[src/rtl/module_byte_packer.sv]
// RX byte-to-word packer: aligns on a run of idle COM characters, then packs
// valid bytes MSB-first into 32-bit words with a one-cycle valid pulse.
module module_byte_packer #(
  parameter logic [7:0] COM_CHAR   = 8'hBC,
  parameter int         SYNC_COUNT = 4
) (
  input  logic        clk_Packer,
  input  logic        reset_L,
  input  logic        valid_in_Packer,
  input  logic [7:0]  data_in_Packer,
  output logic        valid_out_Packer,
  output logic [31:0] data_out_Packer,
  output logic        active_Packer
);

  localparam int CW = $clog2(SYNC_COUNT + 1);
  localparam logic [CW-1:0] SYNC_MAX  = CW'(SYNC_COUNT);
  localparam logic [CW-1:0] SYNC_LAST = CW'(SYNC_COUNT - 1);

  typedef enum logic {SEARCH, ACTIVE} state_t;

  state_t        r_state;
  logic [CW-1:0] r_com_cnt;
  logic [1:0]    r_byte_cnt;
  logic [23:0]   r_partial;
  logic          r_valid_out;
  logic [31:0]   r_data_out;
  logic          r_active;
  logic          w_idle_com;

  assign w_idle_com = !valid_in_Packer && (data_in_Packer == COM_CHAR);

  always_ff @(posedge clk_Packer or negedge reset_L) begin
    if (!reset_L) begin
      r_state     <= SEARCH;
      r_com_cnt   <= '0;
      r_byte_cnt  <= 2'd0;
      r_partial   <= 24'h0;
      r_valid_out <= 1'b0;
      r_data_out  <= 32'h0;
      r_active    <= 1'b0;
    end else begin
      r_valid_out <= 1'b0;
      case (r_state)
        SEARCH: begin
          // Valid bytes seen while searching are dropped and break the COM run.
          if (w_idle_com) begin
            if (r_com_cnt != SYNC_MAX) r_com_cnt <= r_com_cnt + CW'(1);
            if (r_com_cnt == SYNC_LAST) begin
              r_state    <= ACTIVE;
              r_active   <= 1'b1;
              r_byte_cnt <= 2'd0;
            end
          end else begin
            r_com_cnt <= '0;
          end
        end
        ACTIVE: begin
          if (valid_in_Packer) begin
            case (r_byte_cnt)
              2'd0: r_partial[23:16] <= data_in_Packer;
              2'd1: r_partial[15:8]  <= data_in_Packer;
              2'd2: r_partial[7:0]   <= data_in_Packer;
              default: begin
                r_data_out  <= {r_partial, data_in_Packer};
                r_valid_out <= 1'b1;
              end
            endcase
            r_byte_cnt <= r_byte_cnt + 2'd1;
          end
        end
        default: r_state <= SEARCH;
      endcase
    end
  end

  assign valid_out_Packer = r_valid_out;
  assign data_out_Packer  = r_data_out;
  assign active_Packer    = r_active;

endmodule

[config.mk]
export PLATFORM = ihp-sg13g2
export DESIGN_NAME = module_byte_packer
export DESIGN_NICKNAME = d
export VERILOG_FILES = /design/src/rtl/module_byte_packer.sv
export SDC_FILE = /design/constraint.sdc
export NUM_CORES = 1
export LEC_CHECK = 0
export ABC_CLOCK_PERIOD_IN_PS = 1000
export BUFFER_PORTS_ARGS = -buffer_cell sg13g2_buf_1
export CORE_UTILIZATION = 35
export DETAILED_ROUTE_END_ITERATION = 10
export SLEW_MARGIN = 25
export SYNTH_ARGS = -nofsm -noshare
export SYNTH_HDL_FRONTEND = slang
export SYNTH_SLANG_ARGS = --single-unit
[constraint.sdc]
create_clock -name clk_Packer -period 1 [get_ports clk_Packer]
set_input_delay 0.15 -clock clk_Packer [delete_from_list [all_inputs] [get_ports clk_Packer]]
set_output_delay 0.15 -clock clk_Packer [all_outputs]
set_load 0.01 [all_outputs]
==> results of run 1 <==
stage by stage:
stage	power, W	instance area (sq um)	util, %	instances	worst slack [ps]
4_1_cts	0.00931	5630	45.3	251	62.2
3_3_place_gp	0.00738	5230	42.2	234	30.1
5_1_grt	0.00964	5630	45.3	251	35.5
6_report	0.00918	5630	45.3	251	106
3_5_place_dp	0.00742	5230	42.2	234	22.9
2_1_floorplan	0.00660	4530	-	157	49.8
metal layers:
| layer | vias up | global-route usage (%) |
|---|---|---|
| Metal3 | 8 | 7.90 |
| Metal2 | 629 | 11.8 |
| Metal1 | 803 | - |
| Metal4 | 0 | 0 |
| Metal5 | - | 0 |
registers in the layout, indices dropped and copies added (netlist names):
register / flops
active_Packer: 1
data_out_Packer: 32
r_byte_cnt: 2
r_com_cnt: 3
r_partial: 24
r_state: 1
valid_out_Packer: 1
cells in the final DEF, fill, tap and decap left out, drive strengths merged:
cell type,count
a21o,1
a21oi,1
and4,1
buf,98
dfrbpq,64
inv,4
mux2,56
nand2,3
nand3,1
nand4,1
nor2,5
nor2b,2
nor3,3
nor4,1
o21ai,4
or2,3
or4,1
xnor2,1
xor2,1
layout make-up:
type | count | area [sq um] | share of cell area [%]
sequential | 64 | 3140 | 55.7
inverter | 4 | 21.8 | 0.387
clock buffer | 17 | 392 | 6.96
multi-input combinational | 85 | 1320 | 23.5
timing repair buffer | 81 | 758 | 13.5
worst min-delay path, cell delays in order:
cell    delay (ps)
buf_1           60
buf_1          100
mux2_1         120
Yosys cell counts:
cell type / number
dfrbpq_1: 64
mux2_1: 52
buf_4: 4
inv_1: 4
mux2_2: 4
nor2_1: 4
o21ai_1: 4
nand2_1: 3
or2_1: 3
nor2b_1: 2
nor3_2: 2
a21o_1: 1
a21oi_1: 1
and4_1: 1
nand3_1: 1
nand4_1: 1
nor2_2: 1
nor3_1: 1
nor4_1: 1
or4_1: 1
xnor2_1: 1
xor2_1: 1
power by group through the flow:
stage	registers (W)	logic (W)	clock network, W
after detailed placement	0.00551	0.00191	0
after global routing	0.00556	0.00205	0.00203
after global placement	0.00549	0.00190	0
after CTS	0.00548	0.00192	0.00191
after floorplan	0.00553	0.00107	0
final	0.00545	0.00186	0.00187
path summary, 6_finish.rpt:
path | start | to
max in group asynchronous | reset_L | data_out_Packer[23]
hold / removal | data_in_Packer[1] | r_partial[1]
min in group asynchronous | reset_L | r_com_cnt[2]
setup / recovery | r_state | r_partial[23]
hold reg to reg | data_out_Packer[24] | data_out_Packer[24]
setup reg to reg | r_state | r_partial[23]
cells by family after synthesis:
logic type / after synthesis
AO/OA/AOI/OAI: 6
XOR/XNOR: 2
buffers and inverters: 8
flip-flops: 64
multiplexers: 56
AND/OR/NAND/NOR: 21
==> impl_metrics.json, run 1 <==
{
  "worst-r2r-setup-slack_ps": 110,
  "crit_fanout": 6,
  "worstMarginPinSlew_ps": 226,
  "pin_count": 45,
  "synth_area_per_cell_sq_um": 28.9,
  "diodes": 0,
  "cp_slowest_cell": "mux2_2",
  "dr_wl_metal3_microns": 3300,
  "post-route-period-util_pct": 89.4,
  "fin_setup_tns_ps": 0,
  "routed_wl_microns": 7240,
  "p_int_w": 0.00745,
  "crit_chain": "nand2_1 > nor3_2 > buf_2 > mux2_2",
  "drc": 0,
  "place.gp.congestion": 0.464,
  "netlist_instances": 157,
  "fin_nets": 264,
  "status": "complete, but fails checks",
  "required_ps": 1210,
  "firstDrtPassIters": 4,
  "synth-simple-area-share_pct": 4.60,
  "grt_pass1_wl_microns": 11200,
  "drv_fanout": 1,
  "fmax_mhz": 1120,
  "clk_latency_ps": 330,
  "p_leak_nw": 468,
  "cp-start-kind": "flip-flop",
  "netlist_area_sq_mm": 0.00453,
  "ys_types": 22,
  "fillerInstances": 698,
  "tap_cells": 0,
  "drv_slew": 0,
  "via_per_inst": 5.74,
  "ant_nets": 0,
  "hold_viol_final": 0,
  "p_sw_share_pct": 18.9,
  "hold_buffers": 0,
  "grt.total_usage_pct": 4.83,
  "clk_pin_slew_worst_paths_ps": 30,
  "die_y_microns": 149,
  "rows": 29,
  "syn_nets": 168,
  "start_util_pct": 36.5,
  "cp.arrival_ps": 1100,
  "cts_buffer_depth": 2,
  "cp-end-kind": "flip-flop",
  "synth.area.mux_share_pct": 22.6,
  "overflow": 0,
  "yosys_register_bits": 64,
  "crit_type": "flip-flop to flip-flop",
  "min_period_ps": 894,
  "final_layout_size_suffix_gt1_share_pct": 17.9,
  "metal4WireLength_microns": 48,
  "cts_tree": "built",
  "worst_r2r_path_depth": 4,
  "worst_hold_path_type": "primary input to flip-flop",
  "synth_compound_area_share_pct": 1.28,
  "synth_top_area_share_pct": 69.1,
  "clock-skew-final_ps": 3.12,
  "path_depth": 4,
  "rsz0062_at_grt": "false",
  "yosysWarningCount": 1,
  "critical-path-top-delay-family": "simple AND/OR/NAND/NOR gates",
  "hold_depth": 3,
  "synth-seq-area-share_pct": 69.1,
  "htreeDepth": 4,
  "clockPowerShare_pct": 20.3,
  "wirelength_metal2_microns": 3890,
  "root_buffer": "buf_4",
  "slew_headroom_pct": 91.0,
  "die_w_microns": 149,
  "cts_setup_buffers": 0,
  "crit_buf_inv": 1,
  "switchingPower_w": 0.00173,
  "violations": "max-fanout violations",
  "synth.largest_area_cell": "dfrbpq_1",
  "dieArea_sq_mm": 0.0221,
  "dr.max_layer_used": "Metal4",
  "cpPeakStageDelay_ps": 200,
  "grt_start_max_net_pins": 17,
  "finalSetupViolCount": 0,
  "vdd_ir_drop_max_mv": 13.3,
  "whs_ps": 142,
  "yosys-top-cells-area": "dfrbpq_1 69%, mux2_1 21%, mux2_2 1.8%",
  "drt_iter0_markers": 52,
  "io_buffers": 44,
  "post_drt_wl_per_cell_microns": 28.8,
  "maxCapViolCount": 0,
  "p_comb_share_pct": 20.3,
  "p_seq_share_pct": 59.4,
  "cts_sinks": 64,
  "antenna_found_initial": 0,
  "area_growth_pct": 24.1,
  "grt_pass1_vias": 1605,
  "synth_comb_area_leader": "multiplexers",
  "cts-resized-gates": 0,
  "power.density_mw_per_mm2": 1630,
  "numCtsBuffers": 17,
  "vias": 1440,
  "core_sq_mm": 0.0124,
  "synth_xor_area_share_pct": 0.640,
  "place_hpwl_microns": 5760
}
Note: power is estimated with default switching activity, not from simulation.
==> run 2, diff against run 1 <==
--- a/config.mk
+++ b/config.mk
@@ -8,7 +8,9 @@
 export ABC_CLOCK_PERIOD_IN_PS = 1000
 export BUFFER_PORTS_ARGS = -buffer_cell sg13g2_buf_1
 export CORE_UTILIZATION = 35
+export CTS_BUF_LIST = sg13g2_buf_4 sg13g2_buf_8
 export DETAILED_ROUTE_END_ITERATION = 10
+export PLACE_DENSITY = 0.67
 export SLEW_MARGIN = 25
 export SYNTH_ARGS = -nofsm -noshare
 export SYNTH_HDL_FRONTEND = slang
==> impl_metrics.json, run 2 (synthesized netlist as in run 1, its figures left out) <==
{
  "clk_pin_slew_worst_paths_ps": 30,
  "status": "complete, but fails checks",
  "metal4WireLength_microns": 180,
  "grt.total_usage_pct": 4.96,
  "tap_cells": 0,
  "p_leak_nw": 465,
  "rows": 29,
  "firstDrtPassIters": 4,
  "cts_setup_buffers": 0,
  "vias": 1462,
  "cts_buffer_depth": 2,
  "rsz0062_at_grt": "false",
  "grt_use_metal4_pct": 0.521,
  "grt_start_max_net_pins": 17,
  "cts_tree": "built",
  "required_ps": 1210,
  "post-route-period-util_pct": 93.4,
  "power.density_mw_per_mm2": 1640,
  "die_w_microns": 149,
  "place_hpwl_microns": 5780,
  "rr_startpoint": "r_byte_cnt[1]",
  "dr_wl_metal3_microns": 3480,
  "vdd_ir_drop_max_mv": 11.6,
  "overflow": 0,
  "place.gp.congestion": 0.477,
  "fin_nets": 270,
  "clk_latency_ps": 330,
  "power_w": 0.00922,
  "fin_setup_tns_ps": 0,
  "ant_nets": 0,
  "die_y_microns": 149,
  "wirelength_metal2_microns": 3780,
  "pin_count": 45,
  "min_period_ps": 934,
  "slew_headroom_pct": 92.3,
  "routed_wl_microns": 7440,
  "drt_iter0_markers": 63,
  "final_layout_size_suffix_gt1_share_pct": 14.8,
  "grt_pass1_wl_microns": 11500,
  "fmax_mhz": 1070,
  "start_util_pct": 36.5,
  "crit_fanout": 6,
  "diodes": 0,
  "violations": "max-fanout violations",
  "root_buffer": "buf_4",
  "fillerInstances": 705,
  "largest_reg_flops": 32,
  "clock-skew-final_ps": 3.75,
  "cts-resized-gates": 0,
  "grt_busiest_layer": "Metal2",
  "ff_latch_area_sq_mm": 0.00314,
  "layout_commonest_cell": "buf_1",
  "via_per_inst": 5.69,
  "grt_use_metal3_pct": 8.26,
  "worst_hold_path_type": "primary input to async pin",
  "cp-start-kind": "flip-flop",
  "cp.arrival_ps": 1150,
  "cts_sinks": 64,
  "numCtsBuffers": 17,
  "cp-end-kind": "flip-flop",
  "htreeDepth": 4,
  "drc": 0,
  "critPathLaunch": "r_byte_cnt[1]",
  "core_sq_mm": 0.0124,
  "post_drt_wl_per_cell_microns": 29.0,
  "crit_type": "flip-flop to flip-flop",
  "drv_fanout": 1,
  "most-common-layout-cells": "73 x buf_1, 64 x dfrbpq_1, 52 x mux2_1",
  "dieArea_sq_mm": 0.0221,
  "drv_slew": 0,
  "worstMarginPinSlew_ps": 192,
  "grt_pass1_vias": 1688,
  "area_growth_pct": 24.4,
  "antenna_found_initial": 0,
  "io_buffers": 44,
  "grt_use_metal2_pct": 11.5,
  "hold_buffers": 0,
  "hold_viol_final": 0,
  "multi_input_area_sq_mm": 0.00132,
  "maxCapViolCount": 0,
  "finalSetupViolCount": 0
}
-- run 2: changes by cell type in the layout (fill, tap and decap cells not counted) --
cell,change
buf_1,+12
buf_2,-4
buf_4,-1
buf_8,-1
or2_1,+1
or2_2,-1
-- run 2: layout make-up --
class                           count  area share (%)
Sequential cell                    64            55.6
Multi-Input combinational cell     85            23.4
Timing Repair Buffer               87            13.7
Clock buffer                       17            6.95
Inverter                            4           0.386
-- run 2: path summary, 6_finish.rpt --
path	to	slack, ps	cells after the start
worst max-delay path	data_out_Packer[6]	70	5
worst min-delay path	r_byte_cnt[0]	130	2
worst max register to register	data_out_Packer[6]	70	5
worst min register to register	data_out_Packer[19]	310	1
max in group asynchronous	r_partial[10]	640	3
min in group clk_Packer	r_partial[22]	130	3
-- run 2: worst max-delay path: stages (launching register included) --
cell and delay [ps]:
dfrbpq_1 200, inv_1 80, or2_1 120, buf_4 130
buf_4 120, mux2_1 160
-- run 2: per-stage QoR --
step	hold WS [ps]	worst slack (ps)	instances	instance area, sq um	util, %
2_1_floorplan	247	49.8	157	4530	-
3_3_place_gp	305	-0.684	240	5250	42.3
3_5_place_dp	305	-19.4	240	5250	42.3
4_1_cts	124	49.2	257	5640	45.4
5_1_grt	124	2.69	257	5640	45.4
6_report	127	66.2	257	5640	45.4
-- run 2: layer usage --
metal   vias to the layer above  share of wire, %
Metal5                        -                 0
Metal4                        0               2.4
Metal2                      638                51
Metal1                      811                 -
Metal3                       13                47
-- run 2: report_power, final --
group | switching [W] | internal [W]
registers | 0.000374 | 0.00508
clock network | 0.000674 | 0.00120
logic | 0.000706 | 0.00119
total | 0.00175 | 0.00747
